**src/rtl/muldiv_arbiter_if.sv**
```systemverilog
// -----------------------------------------------------------------------------
// muldiv_arbiter_if
//   Bundles the requester-side and unit-side handshake signals of the
//   multiply/divide arbiter.
//
//   Requester n (0 = main context, 1 = interrupt context):
//     reqn_valid / reqn_op / reqn_mode / reqn_a / reqn_b  -> arbiter
//     reqn_ready / rspn_valid / rspn_data / rspn_dbz      <- arbiter
//   Shared arithmetic unit:
//     u_start / u_op / u_mode / u_a / u_b                 <- arbiter
//     u_done / u_res                                      -> arbiter
//
//   Modports:
//     slave  : the arbiter itself
//     master : the environment (requesters plus the arithmetic unit)
// -----------------------------------------------------------------------------
interface muldiv_arbiter_if;
  // Requester 0
  logic        req0_valid;
  logic [1:0]  req0_op;
  logic        req0_mode;
  logic [15:0] req0_a;
  logic [15:0] req0_b;
  logic        req0_ready;
  logic        rsp0_valid;
  logic [15:0] rsp0_data;
  logic        rsp0_dbz;

  // Requester 1
  logic        req1_valid;
  logic [1:0]  req1_op;
  logic        req1_mode;
  logic [15:0] req1_a;
  logic [15:0] req1_b;
  logic        req1_ready;
  logic        rsp1_valid;
  logic [15:0] rsp1_data;
  logic        rsp1_dbz;

  // Arithmetic unit
  logic        u_start;
  logic [1:0]  u_op;
  logic        u_mode;
  logic [15:0] u_a;
  logic [15:0] u_b;
  logic        u_done;
  logic [15:0] u_res;

  modport slave (
    input  req0_valid, req0_op, req0_mode, req0_a, req0_b,
    input  req1_valid, req1_op, req1_mode, req1_a, req1_b,
    output req0_ready, rsp0_valid, rsp0_data, rsp0_dbz,
    output req1_ready, rsp1_valid, rsp1_data, rsp1_dbz,
    output u_start, u_op, u_mode, u_a, u_b,
    input  u_done, u_res
  );

  modport master (
    output req0_valid, req0_op, req0_mode, req0_a, req0_b,
    output req1_valid, req1_op, req1_mode, req1_a, req1_b,
    input  req0_ready, rsp0_valid, rsp0_data, rsp0_dbz,
    input  req1_ready, rsp1_valid, rsp1_data, rsp1_dbz,
    input  u_start, u_op, u_mode, u_a, u_b,
    output u_done, u_res
  );
endinterface

```
**src/rtl/muldiv_arbiter.sv**
```systemverilog
// -----------------------------------------------------------------------------
// muldiv_arbiter
//   Shares one multi-cycle shift/multiply/divide unit between a main-context
//   requester (0) and an interrupt-context requester (1). Requester 1 wins
//   contention, but after STARVE_MAX consecutive wins while requester 0 is
//   waiting, requester 0 is served once. Divide-by-zero is resolved locally
//   without starting the unit (result 16'hFFFF, dbz = 1).
//
//   One transaction at a time:
//     IDLE  : grant a requester (ready pulse), latch its operands
//     ISSUE : pulse u_start (or short-circuit a divide-by-zero)
//     WAIT  : hold operands on the unit until u_done
//     RESP  : pulse rspn_valid to the granted requester
//
//   Ports:
//     clk  : clock, all state on the rising edge
//     rst  : asynchronous, active-high reset
//     bus  : muldiv_arbiter_if.slave (requester and unit handshakes)
//   Parameters:
//     STARVE_MAX : max consecutive requester-1 grants while requester 0 waits
//                  (must fit in 3 bits)
// -----------------------------------------------------------------------------
module muldiv_arbiter #(
  parameter int STARVE_MAX = 4
) (
  input  logic            clk,
  input  logic            rst,
  muldiv_arbiter_if.slave bus
);

  localparam logic [1:0] ST_IDLE  = 2'd0;
  localparam logic [1:0] ST_ISSUE = 2'd1;
  localparam logic [1:0] ST_WAIT  = 2'd2;
  localparam logic [1:0] ST_RESP  = 2'd3;

  localparam logic [1:0] OP_DIV   = 2'b10;

  localparam logic [2:0] STARVE_LIM = 3'(STARVE_MAX);

  // ---------------------------------------------------------------------------
  // State
  // ---------------------------------------------------------------------------
  logic [1:0]  state_q,     state_d;
  logic        gnt_q,       gnt_d;       // 0 = requester 0, 1 = requester 1
  logic [1:0]  op_q,        op_d;
  logic        mode_q,      mode_d;
  logic [15:0] a_q,         a_d;
  logic [15:0] b_q,         b_d;
  logic [2:0]  starve_q,    starve_d;
  logic [15:0] rsp0_data_q, rsp0_data_d;
  logic        rsp0_dbz_q,  rsp0_dbz_d;
  logic [15:0] rsp1_data_q, rsp1_data_d;
  logic        rsp1_dbz_q,  rsp1_dbz_d;

  // ---------------------------------------------------------------------------
  // Arbitration
  // ---------------------------------------------------------------------------
  logic in_idle;
  logic grant_any;
  logic grant_id;
  logic latched_dbz;
  logic result_wr;
  logic [15:0] result_data;
  logic        result_dbz;

  assign in_idle     = (state_q == ST_IDLE);
  assign grant_any   = in_idle && (bus.req0_valid || bus.req1_valid);
  assign latched_dbz = (op_q == OP_DIV) && (b_q == 16'h0000);

  // Requester 1 wins unless requester 0 has already been passed over
  // STARVE_MAX times in a row.
  always_comb begin
    if (bus.req0_valid && bus.req1_valid) begin
      grant_id = (starve_q == STARVE_LIM) ? 1'b0 : 1'b1;
    end else begin
      grant_id = bus.req1_valid;
    end
  end

  // A result is produced either by the local divide-by-zero short-circuit or
  // by the unit completing while we wait for it.
  always_comb begin
    result_wr   = 1'b0;
    result_data = 16'h0000;
    result_dbz  = 1'b0;
    if (state_q == ST_ISSUE && latched_dbz) begin
      result_wr   = 1'b1;
      result_data = 16'hFFFF;
      result_dbz  = 1'b1;
    end else if (state_q == ST_WAIT && bus.u_done) begin
      result_wr   = 1'b1;
      result_data = bus.u_res;
    end
  end

  // ---------------------------------------------------------------------------
  // Next-state logic
  // ---------------------------------------------------------------------------
  // NOTE: every signal assigned in always_comb gets a default first, so no path
  // leaves it unassigned and no latch is inferred.
  always_comb begin
    state_d     = state_q;
    gnt_d       = gnt_q;
    op_d        = op_q;
    mode_d      = mode_q;
    a_d         = a_q;
    b_d         = b_q;
    starve_d    = starve_q;
    rsp0_data_d = rsp0_data_q;
    rsp0_dbz_d  = rsp0_dbz_q;
    rsp1_data_d = rsp1_data_q;
    rsp1_dbz_d  = rsp1_dbz_q;

    case (state_q)
      ST_IDLE: begin
        if (grant_any) begin
          state_d = ST_ISSUE;
          gnt_d   = grant_id;
          op_d    = grant_id ? bus.req1_op   : bus.req0_op;
          mode_d  = grant_id ? bus.req1_mode : bus.req0_mode;
          a_d     = grant_id ? bus.req1_a    : bus.req0_a;
          b_d     = grant_id ? bus.req1_b    : bus.req0_b;
        end
      end
      ST_ISSUE: state_d = latched_dbz ? ST_RESP : ST_WAIT;
      ST_WAIT:  if (bus.u_done) state_d = ST_RESP;
      default:  state_d = ST_IDLE;   // ST_RESP: one-cycle response pulse
    endcase

    // Starvation counter only moves on IDLE cycles. When requester 0 is not
    // asking, there is nobody being starved, so the count restarts.
    if (in_idle) begin
      if (!bus.req0_valid || (grant_any && !grant_id)) begin
        starve_d = 3'd0;
      end else if (grant_any && grant_id && starve_q != STARVE_LIM) begin
        starve_d = starve_q + 3'd1;
      end
    end

    // Response data is registered per requester so each one keeps its last
    // result until it is served again.
    if (result_wr) begin
      if (gnt_q) begin
        rsp1_data_d = result_data;
        rsp1_dbz_d  = result_dbz;
      end else begin
        rsp0_data_d = result_data;
        rsp0_dbz_d  = result_dbz;
      end
    end
  end

  // ---------------------------------------------------------------------------
  // Registers
  // ---------------------------------------------------------------------------
  // NOTE: sequential state uses non-blocking assignments so every register
  // samples the pre-edge values, independent of statement order.
  // NOTE: the latched request and held response data are reset too, because
  // both are visible on outputs and must read 0 after reset.
  always_ff @(posedge clk or posedge rst) begin
    if (rst) begin
      state_q     <= ST_IDLE;
      gnt_q       <= 1'b0;
      op_q        <= 2'b00;
      mode_q      <= 1'b0;
      a_q         <= 16'h0000;
      b_q         <= 16'h0000;
      starve_q    <= 3'd0;
      rsp0_data_q <= 16'h0000;
      rsp0_dbz_q  <= 1'b0;
      rsp1_data_q <= 16'h0000;
      rsp1_dbz_q  <= 1'b0;
    end else begin
      state_q     <= state_d;
      gnt_q       <= gnt_d;
      op_q        <= op_d;
      mode_q      <= mode_d;
      a_q         <= a_d;
      b_q         <= b_d;
      starve_q    <= starve_d;
      rsp0_data_q <= rsp0_data_d;
      rsp0_dbz_q  <= rsp0_dbz_d;
      rsp1_data_q <= rsp1_data_d;
      rsp1_dbz_q  <= rsp1_dbz_d;
    end
  end

  // ---------------------------------------------------------------------------
  // Outputs
  // ---------------------------------------------------------------------------
  logic drive_unit;

  // Operands stay on the unit bus from ISSUE through WAIT and read 0 elsewhere,
  // so a unit that samples late still sees the granted operands.
  assign drive_unit = (state_q == ST_ISSUE) || (state_q == ST_WAIT);

  assign bus.req0_ready = grant_any && !grant_id;
  assign bus.req1_ready = grant_any &&  grant_id;

  assign bus.u_start = (state_q == ST_ISSUE) && !latched_dbz;
  assign bus.u_op    = drive_unit ? op_q   : 2'b00;
  assign bus.u_mode  = drive_unit ? mode_q : 1'b0;
  assign bus.u_a     = drive_unit ? a_q    : 16'h0000;
  assign bus.u_b     = drive_unit ? b_q    : 16'h0000;

  assign bus.rsp0_valid = (state_q == ST_RESP) && !gnt_q;
  assign bus.rsp1_valid = (state_q == ST_RESP) &&  gnt_q;
  assign bus.rsp0_data  = rsp0_data_q;
  assign bus.rsp0_dbz   = rsp0_dbz_q;
  assign bus.rsp1_data  = rsp1_data_q;
  assign bus.rsp1_dbz   = rsp1_dbz_q;

endmodule

```
**src/flat_wrapper.sv**
```systemverilog
// flat-port wrapper written by rule: the top's interface ports become plain ports
module muldiv_arbiter_flat 
#(
  parameter int STARVE_MAX = 4
)
  (clk, rst, bus_req0_valid, bus_req0_op, bus_req0_mode, bus_req0_a, bus_req0_b, bus_req1_valid, bus_req1_op, bus_req1_mode, bus_req1_a, bus_req1_b, bus_req0_ready, bus_rsp0_valid, bus_rsp0_data, bus_rsp0_dbz, bus_req1_ready, bus_rsp1_valid, bus_rsp1_data, bus_rsp1_dbz, bus_u_start, bus_u_op, bus_u_mode, bus_u_a, bus_u_b, bus_u_done, bus_u_res);
  muldiv_arbiter_if bus_i ();
  input  logic clk;
  input  logic rst;
  input wire logic [$bits(bus_i.req0_valid)-1:0] bus_req0_valid;
  input wire logic [$bits(bus_i.req0_op)-1:0] bus_req0_op;
  input wire logic [$bits(bus_i.req0_mode)-1:0] bus_req0_mode;
  input wire logic [$bits(bus_i.req0_a)-1:0] bus_req0_a;
  input wire logic [$bits(bus_i.req0_b)-1:0] bus_req0_b;
  input wire logic [$bits(bus_i.req1_valid)-1:0] bus_req1_valid;
  input wire logic [$bits(bus_i.req1_op)-1:0] bus_req1_op;
  input wire logic [$bits(bus_i.req1_mode)-1:0] bus_req1_mode;
  input wire logic [$bits(bus_i.req1_a)-1:0] bus_req1_a;
  input wire logic [$bits(bus_i.req1_b)-1:0] bus_req1_b;
  output wire logic [$bits(bus_i.req0_ready)-1:0] bus_req0_ready;
  output wire logic [$bits(bus_i.rsp0_valid)-1:0] bus_rsp0_valid;
  output wire logic [$bits(bus_i.rsp0_data)-1:0] bus_rsp0_data;
  output wire logic [$bits(bus_i.rsp0_dbz)-1:0] bus_rsp0_dbz;
  output wire logic [$bits(bus_i.req1_ready)-1:0] bus_req1_ready;
  output wire logic [$bits(bus_i.rsp1_valid)-1:0] bus_rsp1_valid;
  output wire logic [$bits(bus_i.rsp1_data)-1:0] bus_rsp1_data;
  output wire logic [$bits(bus_i.rsp1_dbz)-1:0] bus_rsp1_dbz;
  output wire logic [$bits(bus_i.u_start)-1:0] bus_u_start;
  output wire logic [$bits(bus_i.u_op)-1:0] bus_u_op;
  output wire logic [$bits(bus_i.u_mode)-1:0] bus_u_mode;
  output wire logic [$bits(bus_i.u_a)-1:0] bus_u_a;
  output wire logic [$bits(bus_i.u_b)-1:0] bus_u_b;
  input wire logic [$bits(bus_i.u_done)-1:0] bus_u_done;
  input wire logic [$bits(bus_i.u_res)-1:0] bus_u_res;
  assign bus_i.req0_valid = bus_req0_valid;
  assign bus_i.req0_op = bus_req0_op;
  assign bus_i.req0_mode = bus_req0_mode;
  assign bus_i.req0_a = bus_req0_a;
  assign bus_i.req0_b = bus_req0_b;
  assign bus_i.req1_valid = bus_req1_valid;
  assign bus_i.req1_op = bus_req1_op;
  assign bus_i.req1_mode = bus_req1_mode;
  assign bus_i.req1_a = bus_req1_a;
  assign bus_i.req1_b = bus_req1_b;
  assign bus_req0_ready = bus_i.req0_ready;
  assign bus_rsp0_valid = bus_i.rsp0_valid;
  assign bus_rsp0_data = bus_i.rsp0_data;
  assign bus_rsp0_dbz = bus_i.rsp0_dbz;
  assign bus_req1_ready = bus_i.req1_ready;
  assign bus_rsp1_valid = bus_i.rsp1_valid;
  assign bus_rsp1_data = bus_i.rsp1_data;
  assign bus_rsp1_dbz = bus_i.rsp1_dbz;
  assign bus_u_start = bus_i.u_start;
  assign bus_u_op = bus_i.u_op;
  assign bus_u_mode = bus_i.u_mode;
  assign bus_u_a = bus_i.u_a;
  assign bus_u_b = bus_i.u_b;
  assign bus_i.u_done = bus_u_done;
  assign bus_i.u_res = bus_u_res;
  muldiv_arbiter #(.STARVE_MAX(STARVE_MAX)) u_core (.clk(clk), .rst(rst), .bus(bus_i));
endmodule
```
**config.mk**
```make
export PLATFORM = asap7
export DESIGN_NAME = muldiv_arbiter_flat
export DESIGN_NICKNAME = d
export VERILOG_FILES = /design/src/rtl/muldiv_arbiter_if.sv /design/src/rtl/muldiv_arbiter.sv /design/src/flat_wrapper.sv
export SDC_FILE = /design/constraint.sdc
export NUM_CORES = 1
export LEC_CHECK = 0
export ABC_AREA = 1
export BUFFER_PORTS_ARGS = -buffer_cell BUFx2_ASAP7_75t_R
export CELL_PAD_IN_SITES_DETAIL_PLACEMENT = 1
export CELL_PAD_IN_SITES_GLOBAL_PLACEMENT = 2
export CORE_ASPECT_RATIO = 1.75
export CORE_UTILIZATION = 34
export CORNER = TC
export DETAILED_ROUTE_END_ITERATION = 8
export PLACE_DENSITY = 0.92
export SLEW_MARGIN = 5
export SYNTH_ARGS = -nofsm -noshare
export SYNTH_HDL_FRONTEND = slang
export SYNTH_SLANG_ARGS = --single-unit
```
**constraint.sdc**
```tcl
# times in ps, capacitances in fF
create_clock -name clk -period 390 [get_ports clk]
set_input_delay 58.5 -clock clk [delete_from_list [all_inputs] [get_ports clk]]
set_output_delay 58.5 -clock clk [all_outputs]
set_load 1 [all_outputs]
```
## Word level (Yosys, flattened, before mapping)

Cells that the tools add are included.

- Equality and inequality tests: 8
- Reductions and logical operators: 26
- Bitwise operators: 1
- Multiplexer cells: 21
- $add $sub $neg: 1

Operators by type and width:

| operator | number |
|---|---|
| $mux 16 | 6 |
| $logic_not 16->1 | 1 |
| $logic_and 1x1->1 | 11 |
| $reduce_and 2->1 | 5 |
| $mux 1 | 8 |
| $mux 2 | 4 |
| $eq 2x2->1 const B | 3 |
| $mux 3 | 2 |
| $pmux 2 s3 | 1 |
| $logic_not 1->1 | 4 |
| $ne 2x2->1 const B | 2 |
| $add 3x1->3 const B | 1 |
| $eq 3x3->1 const B | 1 |
| $logic_or 1x1->1 | 3 |
| $ne 3x3->1 const B | 1 |
| $eq 2x1->1 const B | 1 |
| $logic_not 2->1 | 1 |
| $reduce_bool 2->1 | 1 |
| $not 1->1 | 1 |

- Logic and storage cells: 68
- Output and inout port bits: 74
- Flip-flop bits (word level): 75
- Bits of input ports: 91

## Logic depth before layout (Yosys ltp)

Gate-level depths: netlist (run 1).

- Depth in word-level cells: 8
- Depth in mapped cells: 10
- Mapped depth without buffers: 9

## Least setup slack after synthesis (run 1)

No wires, ideal clock.

- Kind: reg2out
- Start point: register u_core.state_q[1]
- End point: output port bus_u_a[10]
- Cell stages (with the launch flop): 9
- Setup slack: 86.2 ps
- Buffers on the path: 3
- Data required time: 331.5 ps
- Arrival: 245.3 ps
- Cell sequence: DFFASRHQNx1 -> INVx3 -> NOR2x1 -> BUFx3 -> INVx1 -> AND2x2 -> BUFx3 -> BUFx3 -> NOR2x1

- Longest elaborated chain between the ends: 3
- Elaborated cells between the ends (all ways): 4
- Classes of those cells: 2 x eq/ne; 1 x mux; 1 x reduce/logical

Ends and longest elaborated chain:

| element | RTL line | text |
|---|---|---|
| start: declaration | muldiv_arbiter.sv:43 | `logic [1:0] state_q, state_d;` |
| start signal: assignment | muldiv_arbiter.sv:174 | `state_q <= state_d;` |
| $eq 2x1->1 / $eq 2x2->1 (equally long branches) | muldiv_arbiter.sv:195 | `assign drive_unit = (state_q == ST_ISSUE) \|\| (state_q == ST_WAIT);` |
| $logic_or 1x1->1 (*) | muldiv_arbiter.sv:195 |  |
| $mux 16 (*) | muldiv_arbiter.sv:203 | `assign bus.u_a = drive_unit ? a_q : 16'h0000;` |
| end: declaration | flat_wrapper.sv:31 | `output wire logic [$bits(bus_i.u_a)-1:0] bus_u_a;` |

Every way passes the cells marked *; elsewhere a longest branch is shown, timed or not.

## Worst setup path in the final report (run 1)

- Start point: register u_core.state_q[1]
- End point: output port bus_u_b[12]

- Longest elaborated chain between the ends: 3
- Elaborated cells between the ends (all ways): 4
- Classes of those cells: 2 x eq/ne; 1 x mux; 1 x reduce/logical

Ends and longest elaborated chain:

| element | RTL line | text |
|---|---|---|
| $eq 2x1->1 / $eq 2x2->1 (equally long branches) | muldiv_arbiter.sv:195 |  |
| $logic_or 1x1->1 (*) | muldiv_arbiter.sv:195 |  |
| $mux 16 (*) | muldiv_arbiter.sv:204 | `assign bus.u_b = drive_unit ? b_q : 16'h0000;` |
| end: declaration | flat_wrapper.sv:32 | `output wire logic [$bits(bus_i.u_b)-1:0] bus_u_b;` |

Marked as above.

==> results of run 1 <==
[flip-flops by register name, summed over array words and instances, names as in the netlist, 2 cells and up]
name	count
u_core.bus.rsp1_data	16
u_core.op_q	2
u_core.b_q	16
u_core.state_q	2
u_core.a_q	16
u_core.starve_q	3
u_core.bus.rsp0_data	16
[cells in the mapped netlist (all sizes together)]
library cell  number
NOR2              85
NAND2             77
DFFASRHQN         75
OAI21             69
INV               51
OAI22             34
BUF               31
AO21              17
AND2               6
AOI21              6
AND3               4
NAND3              2
OA21               1
OR2                1
OR3                1
OR4                1
TIEHI              1
XNOR2              1
XOR2               1
[path summary, 6_finish.rpt]
check | to | slack [ps]
min | u_core.b_q[6]$_DFFE_PP0P_ | 12
max | bus_u_b[12] | 20
max in group asynchronous | u_core.bus.rsp1_data[11]$_DFFE_PP0P_ | 261
max reg2reg | u_core.b_q[11]$_DFFE_PP0P_ | 64
min reg2reg | u_core.bus.rsp0_dbz$_DFFE_PP0P_ | 57
min in group asynchronous | u_core.b_q[0]$_DFFE_PP0P_ | 23
[stage by stage]
step	hold slack, ps	utilization, %	std cells
floorplan	54.8	-	538
global placement	57.0	43.3	818
detailed placement	58.4	43.3	818
CTS	8.85	44.4	834
global route	6.18	44.4	835
finish	12.1	44.4	835
[cell families after synthesis]
group           synth area share [%]
flops                           42.0
xor+xnor                       0.474
buf+inv                         8.55
other cells                   0.0646
compound gates                  22.6
simple gates                    26.3
[area by class of cell]
cell class,instances,share of cell area [%]
clock buffers,14,2.17
clock inverters,2,0.168
inverters,51,2.71
well taps,136,4.57
tie cells,75,3.78
repair buffers,176,15.3
flip-flops and latches,75,32.8
multi-input cells,306,38.5
[where the power goes]
| part | internal, mW | switching (mW) | total, mW |
|---|---|---|---|
| sequential | 0.389 | 0.0853 | 0.474 |
| clock | 0.0926 | 0.0800 | 0.173 |
| combinational | 0.325 | 0.455 | 0.780 |
[cell usage in the layout, fill, tap and decap left out, drive strengths merged]
| master | count |
|---|---|
| OR2 | 1 |
| XOR2 | 1 |
| NAND2 | 77 |
| AOI21 | 6 |
| XNOR2 | 1 |
| NAND3 | 2 |
| DFFASRHQN | 75 |
| OAI22 | 34 |
| TIEHI | 75 |
| OR4 | 1 |
| AO21 | 17 |
| AND3 | 4 |
| AND2 | 6 |
| BUF | 190 |
| OR3 | 1 |
| NOR2 | 85 |
| INV | 53 |
| OA21 | 1 |
| OAI21 | 69 |
[worst min-delay path, delay by kind of cell]
family          cells  cell delay (ps)
buf+inv             1               15
compound gates      1                8
simple gates        1               10
[timing repair]
action                                 in CTS  in global routing
setup buffers                               0                  1
endpoints found under the hold margin       0                  0
setup endpoints to repair                   0                  1
[per-layer routing]
metal  share of wire, %  wire [um]  vias up  global-route usage, %
M3                   54        900      274                   17.6
M2                   33        550     2698                   14.8
M5                  4.4         73        0                   2.90
M1                    -          -     1867                      -
M6                    0          0        0                      0
M7                    0          0        -                      0
M4                  9.0        151       71                   3.19
==> flow_metrics.tcl, run 1 <==
set metrics [dict create \
    grt_pass1_wl_mm 2.67 \
    crit_family "buffers and inverters" \
    netlist.area_leader.share_pct 42.0 \
    hpwl_mm 1.35 \
    critPathBufInv 4 \
    finalCriticalPeriod_ps 370 \
    drv_slew 0 \
    cp.depth 7 \
    layout.area.seq_sq_um 28.4 \
    post_dp_cell_area_sq_um 84.7 \
    n_antenna_cell 0 \
    synth_area_leaders "DFFASRHQNx1 (42%), OAI21x1 (12%), NOR2x1 (11%)" \
    coreArea_sq_um 195 \
    initial_core_util_pct 34.7 \
    grt_pass1_vias 5248 \
    drcViolationCount 0 \
    synth_seq_cells 75 \
    ant_nets 0 \
    io_pins 165 \
    finalWeightedCongestion 0.549 \
    p_leak_nw 54.5 \
    ctsHtreeMaxLevel 3 \
    pwr_density_cell_mw_per_mm2 16400 \
    hold_depth 3 \
    synth_top_area_cell "DFFASRHQNx1" \
    wl_mm 1.68 \
    dp_slack_ps 63.2 \
    slowest_stage "DFFASRHQNx1" \
    viasPerCell 5.88 \
    critPathArrivalTime_ps 312 \
    crit_type "register to output port" \
    drt_first_pass_iters 3 \
    fin_total_pwr_mw 1.43 \
    clock_tree.buffer_depth 2 \
    crit_path_frequent_cell "NOR2x1" \
    stdcell_area_sq_um 86.8 \
    rows 68 \
    period_share_pct 95.0 \
    critPathMaxStageDelay_ps 72 \
    postCtsHoldBufs 0 \
    port_buffers 164 \
    cts_root_buffer "BUFx4" \
    outcome "completed" \
    worst_ir_drop_vdd_v 0.00503 \
    hold_path_class "primary input to register" \
    nNetsFinal 785 \
    setup_slack_ps 19.7 \
    cts_tree "done" \
    end_kind "output port" \
    hp-start "bus_req1_b[6]" \
    syn_area_per_cell_sq_um 0.146 \
    syn_area_sq_um 67.7 \
    cp_max_fo 21 \
    maxCapViolCount 0 \
    rsz0062_at_grt "false" \
    finClkSkew_ps 5.29 \
    ys_seq_area_share_pct 42.0 \
    startpoint "u_core.state_q[1]$_DFFE_PP0P_" \
    numCtsBuffers 9 \
    hold_viol 0 \
    grt_start_max_net_pins 70 \
    cts.clk_slew.worst_paths_ps 25 \
    fp.dieArea_sq_um 262 \
    cts.sinks 75 \
    grt_usage_pct 7.94 \
    dr.first_iter.drc_count 64 \
    yosys_warnings 1 \
    die_h_um 20.7 \
    fmax_mhz 2700 \
    cp.required_ps 332 \
    reg2reg_from "u_core.starve_q[1]$_DFFE_PP0P_" \
    relSlewSlack_pct 40.8 \
    reg2reg_depth 6 \
    multi_input_area_sq_um 33.4 \
    insertion_delay_ps 64 \
    critPathLaunchType "register" \
    worstMarginPinSlew_ps 189 \
    grt-ovfl-total 0 \
    routed-via-count 4910 \
    syn-instance-count 464 \
    chipWidth_um 12.7 \
    crit_chain "INVx3, NOR2x1, INVx1, AND2x2, BUFx6f, NOR2x1, BUFx2" \
    final_layout_size_suffix_gt1_share_pct 34.9 \
    cts_resized 0 \
    finalSetupViolations 0 \
    nFillCells 1284 \
    area_delta_synth_final_pct 28.2 \
    tns_ps 0 \
    wl_per_cell_um 2.01 \
    yosysUniqueCellTypes 29 \
]
Note: power is estimated with default switching activity, not from simulation.
==> run 2, diff against run 1 <==
--- a/config.mk
+++ b/config.mk
@@ -5,7 +5,6 @@
 export SDC_FILE = /design/constraint.sdc
 export NUM_CORES = 1
 export LEC_CHECK = 0
-export ABC_AREA = 1
 export BUFFER_PORTS_ARGS = -buffer_cell BUFx2_ASAP7_75t_R
 export CELL_PAD_IN_SITES_DETAIL_PLACEMENT = 1
 export CELL_PAD_IN_SITES_GLOBAL_PLACEMENT = 2
==> flow_metrics.tcl, run 2 <==
set metrics [dict create \
    hpwl_mm 1.28 \
    rrSetupSlack_ps 90 \
    setup_slack_ps 31.7 \
    m4WireLength_um 170 \
    relSlewSlack_pct 48.8 \
    period_share_pct 91.9 \
    numCtsBuffers 9 \
    p_clk_share_pct 11.9 \
    syn_area_per_cell_sq_um 0.152 \
    synth_fa_ha_area_share_pct 0 \
    rows 67 \
    hold_end "u_core.bus.rsp0_data[8]$_DFFE_PP0P_" \
    synth_top_flop_cell "DFFASRHQNx1" \
    synthTopCellsByCount "DFFASRHQNx1 (75), AND2x2 (72), NAND2x1 (68)" \
    pwr-share-comb_pct 52.8 \
    p_leak_nw 54.9 \
    wl_per_cell_um 2.03 \
    wl_m2_um 510 \
    fp.dieArea_sq_um 254 \
    multi_input_area_sq_um 32.3 \
    critPathBufInv 2 \
    chipWidth_um 12.5 \
    synth_top_area_cell "DFFASRHQNx1" \
    stdcell_area_sq_um 85.3 \
    synth_comb_area_leader "simple AND/OR/NAND/NOR gates" \
    wl_m3_um 859 \
    worstMarginPinSlew_ps 164 \
    io_pins 165 \
    cp.required_ps 332 \
    critPathArrivalTime_ps 300 \
    grt-ovfl-total 0 \
    hp-start "bus_u_res[8]" \
    cts_root_buffer "BUFx4" \
    syn-instance-count 432 \
    finClkSkew_ps 4.74 \
    synth-simple-area-share_pct 27.0 \
    layout_commonest_cell "BUFx2" \
    finalSetupViolations 0 \
    drcViolationCount 0 \
    wl_mm 1.63 \
    cts_tree "done" \
    synth_most_common_cell "DFFASRHQNx1" \
    die_h_um 20.4 \
    post_dp_cell_area_sq_um 82.9 \
    most-common-layout-cells "BUFx2 (165), DFFASRHQNx1 (75), TIEHIx1 (75)" \
    clock_tree.buffer_depth 2 \
    syn_area_sq_um 65.5 \
    rsz0062_at_grt "false" \
    drv_slew 0 \
    switching_share_pct 37.4 \
    reg2reg_depth 5 \
    timing.rr.end "u_core.a_q[7]$_DFFE_PP0P_" \
    ctsHtreeMaxLevel 3 \
    ys_seq_area_share_pct 43.4 \
    area_delta_synth_final_pct 30.2 \
    slowest_stage "DFFASRHQNx1" \
    n_antenna_cell 0 \
    ant_nets 0 \
    hold_viol 0 \
    intPower_mw 0.868 \
    cp_max_fo 13 \
    place_inst 784 \
    netlist.area_leader.share_pct 43.4 \
    critPathMaxStageDelay_ps 83 \
    viasPerCell 5.87 \
    critPathLaunchType "register" \
    routed-via-count 4707 \
    fmax_mhz 2790 \
    initial_core_util_pct 34.7 \
    ys_async_sr_fraction_pct 100 \
    maxCapViolCount 0 \
    hold_path_class "primary input to register" \
    crit_chain "XNOR2x2, BUFx3, NOR2x1, BUFx2" \
    yosysUniqueCellTypes 28 \
    tns_ps 0 \
    crit_type "register to output port" \
    dp_slack_ps 81.2 \
    worst_hold_slack_ps 18.5 \
    reg2reg_from "u_core.state_q[0]$_DFFE_PP0P_" \
    yosys_warnings 1 \
    cts.sinks 75 \
    synth_xor_area_share_pct 0.245 \
    pwr_density_cell_mw_per_mm2 16300 \
    layout.area.seq_sq_um 28.4 \
    cts.clk_slew.worst_paths_ps 22 \
    dr.first_iter.drc_count 81 \
    pwr-share-seq_pct 35.4 \
    stdcell_count 802 \
    coreArea_sq_um 189 \
    insertion_delay_ps 63 \
    finalWeightedCongestion 0.541 \
    final_layout_size_suffix_gt1_share_pct 51.3 \
    synth-compound-area-share_pct 21.8 \
    worst_ir_drop_vdd_v 0.00498 \
    post-route-util_pct 45.2 \
    port_buffers 164 \
    nNetsFinal 755 \
    finalCriticalPeriod_ps 358 \
    grt_pass1_wl_mm 2.50 \
    grt_start_max_net_pins 42 \
    end_kind "output port" \
    fin_total_pwr_mw 1.39 \
    netSwitchingPower_mw 0.519 \
    synth_seq_cells 75 \
    crit_family "flip-flops" \
    postCtsHoldBufs 0 \
    grt_usage_pct 7.85 \
    nFillCells 1253 \
    drt_first_pass_iters 3 \
    grt_pass1_vias 4895 \
    hold_depth 2 \
    synth_area_leaders "DFFASRHQNx1 (43%), OA31x2 (12%), AND2x2 (9.6%)" \
    outcome "completed" \
]
[run 2: changes by cell type in the layout (fill, tap and decap cells not counted), moves of 5 or more]
cell,previous run,this run
AND4x1,0,5
OA31x2,0,36
NOR2x1,82,36
NAND2x2,34,0
OA22x2,0,32
AOI21x1,6,0
OAI21x1,69,1
AND2x2,6,72
OAI22x1,34,0
NAND2x1,43,68
AO21x1,17,10
[run 2: per-layer routing]
metal  global-route usage, %  vias to the layer above  part of all wire [%]
M1                         -                     1803                     -
M2                      14.0                     2534                    31
M3                      17.1                      293                    53
M4                      3.93                       77                    10
M5                      3.11                        0                   5.1
M6                         0                        0                     0
M7                         0                        -                     0
[run 2: area by class of cell]
cell class,count,share of cell area (%)
multi-input cells,280,37.9
well taps,134,4.58
tie cells,75,3.85
repair buffers,176,15.5
inverters,47,2.51
flip-flops and latches,75,33.3
clock buffers,15,2.26
[run 2: kinds of logic (layout without fill, tap and decap cells)]
family                    Yosys count  after routing
and+or+nand+nor                   193            193
xor gates and xnor gates            1              1
buffers and inverters              77            238
DFF                                75             75
other                               1             75
AOI/OAI and AO/OA                  85             86
[run 2: power groups by stage]
| stage | Sequential [mW] | Clock [mW] | Combinational (mW) |
|---|---|---|---|
| floorplan | 0.480 | 0 | 0.518 |
| global placement | 0.498 | 0 | 0.721 |
| detailed placement | 0.499 | 0 | 0.732 |
| CTS | 0.494 | 0.169 | 0.735 |
| global route | 0.500 | 0.175 | 0.773 |
| finish | 0.491 | 0.165 | 0.732 |
[run 2: how the worst max path moves through the flow]
stage | slack (ps) | start | to | cells after the start
2_1_floorplan | 132 | u_core.b_q[13]$_DFFE_PP0P_ | u_core.bus.rsp0_data[1]$_DFFE_PP0P_ | 5
3_3_place_gp | 86 | bus_req0_valid | bus_req0_ready | 5
3_5_place_dp | 81 | u_core.state_q[0]$_DFFE_PP0P_ | u_core.a_q[7]$_DFFE_PP0P_ | 5
4_1_cts | 13 | u_core.starve_q[1]$_DFFE_PP0P_ | bus_req0_ready | 4
5_1_grt | 19 | u_core.state_q[0]$_DFFE_PP0P_ | bus_u_op[0] | 4
6_report | 32 | u_core.state_q[0]$_DFFE_PP0P_ | bus_u_op[0] | 4
[run 2: timing repair]
action,4_1_cts,5_1_grt
endpoints found under the hold margin,0,0
resized for setup,0,0
setup buffers,0,2
setup endpoints to repair,0,4
[run 2: worst register-to-register path, stage by stage (launching register included)]
cell,delay (ps)
DFFASRHQNx1,83
AND2x2,39
OAI21x1,50
BUFx6f,48
NAND2x1,34
OA31x2,30
==> run 3, diff against run 2 <==
--- a/config.mk
+++ b/config.mk
@@ -5,13 +5,14 @@
 export SDC_FILE = /design/constraint.sdc
 export NUM_CORES = 1
 export LEC_CHECK = 0
-export BUFFER_PORTS_ARGS = -buffer_cell BUFx2_ASAP7_75t_R
 export CELL_PAD_IN_SITES_DETAIL_PLACEMENT = 1
 export CELL_PAD_IN_SITES_GLOBAL_PLACEMENT = 2
 export CORE_ASPECT_RATIO = 1.75
-export CORE_UTILIZATION = 34
+export CORE_UTILIZATION = 41
 export CORNER = TC
+export CTS_CLUSTER_SIZE = 16
 export DETAILED_ROUTE_END_ITERATION = 8
+export DONT_BUFFER_PORTS = 1
 export PLACE_DENSITY = 0.92
 export SLEW_MARGIN = 5
 export SYNTH_ARGS = -nofsm -noshare
==> flow_metrics.tcl, run 3 (synthesis results as in run 2) <==
set metrics [dict create \
    outcome "completed" \
    grtUsagem2_pct 14.2 \
    cts_tree "done" \
    critPathMaxStageDelay_ps 97 \
    worst_ir_drop_vdd_v 0.00468 \
    fp.dieArea_sq_um 216 \
    rows 61 \
    finalCriticalPeriod_ps 370 \
    most-common-layout-cells "DFFASRHQNx1 (75), TIEHIx1 (75), AND2x2 (72)" \
    place_inst 606 \
    tns_ps 0 \
    drt_first_pass_iters 3 \
    drcViolationCount 0 \
    routed-via-count 3999 \
    clock_tree.buffer_depth 2 \
    fmax_mhz 2700 \
    cp.depth 3 \
    insertion_delay_ps 64 \
    coreArea_sq_um 157 \
    die_h_um 18.7 \
    critPathLaunchType "register" \
    slowest_stage "DFFASRHQNx1" \
    grt_start_max_net_pins 42 \
    dp_slack_ps 81.0 \
    chipWidth_um 11.6 \
    io_pins 165 \
    netSwitchingPower_mw 0.487 \
    reg2reg_depth 5 \
    area_delta_synth_final_pct 13.0 \
    use_m3_pct 16.8 \
    hold_viol 0 \
    cts.sinks 75 \
    pwr-share-comb_pct 46.6 \
    pwr_density_cell_mw_per_mm2 16400 \
    top_usage_layer "M3" \
    wl_mm 1.40 \
    p_leak_nw 43.3 \
    critPathBufInv 1 \
    maxCapViolCount 0 \
    crit_family "flip-flops" \
    grt_pass1_vias 4277 \
    ctsHtreeMaxLevel 3 \
    finalSetupViolations 0 \
    ant_nets 0 \
    cts.clk_slew.worst_paths_ps 25 \
    grt-ovfl-total 0 \
    crit_type "register to output port" \
    period_share_pct 95.0 \
    n_antenna_cell 0 \
    grt_pass1_wl_mm 2.17 \
    pwr-share-seq_pct 40.5 \
    drv_slew 0 \
    finalWeightedCongestion 0.536 \
    rsz0062_at_grt "false" \
    p_clk_share_pct 12.9 \
    finClkSkew_ps 5.31 \
    nNetsFinal 603 \
    worst_hold_slack_ps 4.53 \
    post-route-util_pct 47.3 \
    hpwl_mm 1.10 \
    grt_util_m4_pct 4.27 \
    switching_share_pct 40.3 \
    critPathArrivalTime_ps 312 \
    cp_max_fo 28 \
    setup_slack_ps 19.5 \
    numCtsBuffers 9 \
    wl_per_cell_um 2.19 \
    cts_setup_buffers 0 \
    cts_root_buffer "BUFx4" \
    postCtsHoldBufs 17 \
    cts_resized 0 \
    hold_path_class "primary input to asynchronous set/reset pin" \
    stdcell_count 639 \
    port_buffers 0 \
    final_layout_size_suffix_gt1_share_pct 37.1 \
    viasPerCell 6.26 \
    intPower_mw 0.723 \
    worstMarginPinSlew_ps 158 \
    crit_chain "XNOR2x2, BUFx10, NOR2x1" \
    grt_usage_pct 7.90 \
    startpoint "u_core.state_q[0]$_DFFE_PP0P_" \
    relSlewSlack_pct 50.7 \
    cp.required_ps 332 \
    end_kind "output port" \
    dr.first_iter.drc_count 79 \
    initial_core_util_pct 41.8 \
    reg2reg_from "u_core.state_q[0]$_DFFE_PP0P_" \
]
==> run 3: cell types whose count changed in the layout (fill, tap and decap cells not counted), sizes merged <==
cell and change:
CKINVDC +2, OA31 -1, INV +3, BUF -155
==> run 3: area by class of cell <==
class	instances	area, sq um
Clock buffer	11	1.33
Clock inverter	5	0.904
Fill cell	974	82.5
Inverter	47	2.14
Multi-Input combinational cell	279	32.1
Sequential cell	75	28.4
Tap cell	122	3.56
Tie cell	75	3.28
Timing Repair Buffer	25	2.23
==> run 3: per-layer routing <==
metal / up-vias / routed length [um]
M7: - / 0
M6: 0 / 0
M5: 0 / 92
M4: 78 / 148
M3: 249 / 712
M2: 2175 / 444
M1: 1497 / -
==> run 3: worst paths after layout <==
path	slack (ps)	endpoint
max	20	bus_u_a[7]
min	5	u_core.bus.rsp0_data[10]$_DFFE_PP0P_
max reg2reg	76	u_core.a_q[10]$_DFFE_PP0P_
min reg2reg	78	u_core.bus.rsp1_data[6]$_DFFE_PP0P_
max in group asynchronous	273	u_core.starve_q[1]$_DFFE_PP0P_
min in group clk	8	u_core.starve_q[2]$_DFFE_PP0P_
==> run 3: through the flow <==
stage          power (mW)  area, sq um
2_1_floorplan       0.998         68.7
3_3_place_gp         1.05         70.5
3_5_place_dp         1.06         70.5
4_1_cts              1.22         74.0
5_1_grt              1.26         74.0
6_report             1.21         74.0
==> run 3: power by group through the flow <==
stage	combinational, mW	sequential [mW]	clock [mW]
after floorplan	0.518	0.480	0
after global placement	0.555	0.496	0
after detailed placement	0.566	0.498	0
after CTS	0.572	0.491	0.161
after global routing	0.596	0.497	0.168
final	0.564	0.490	0.157
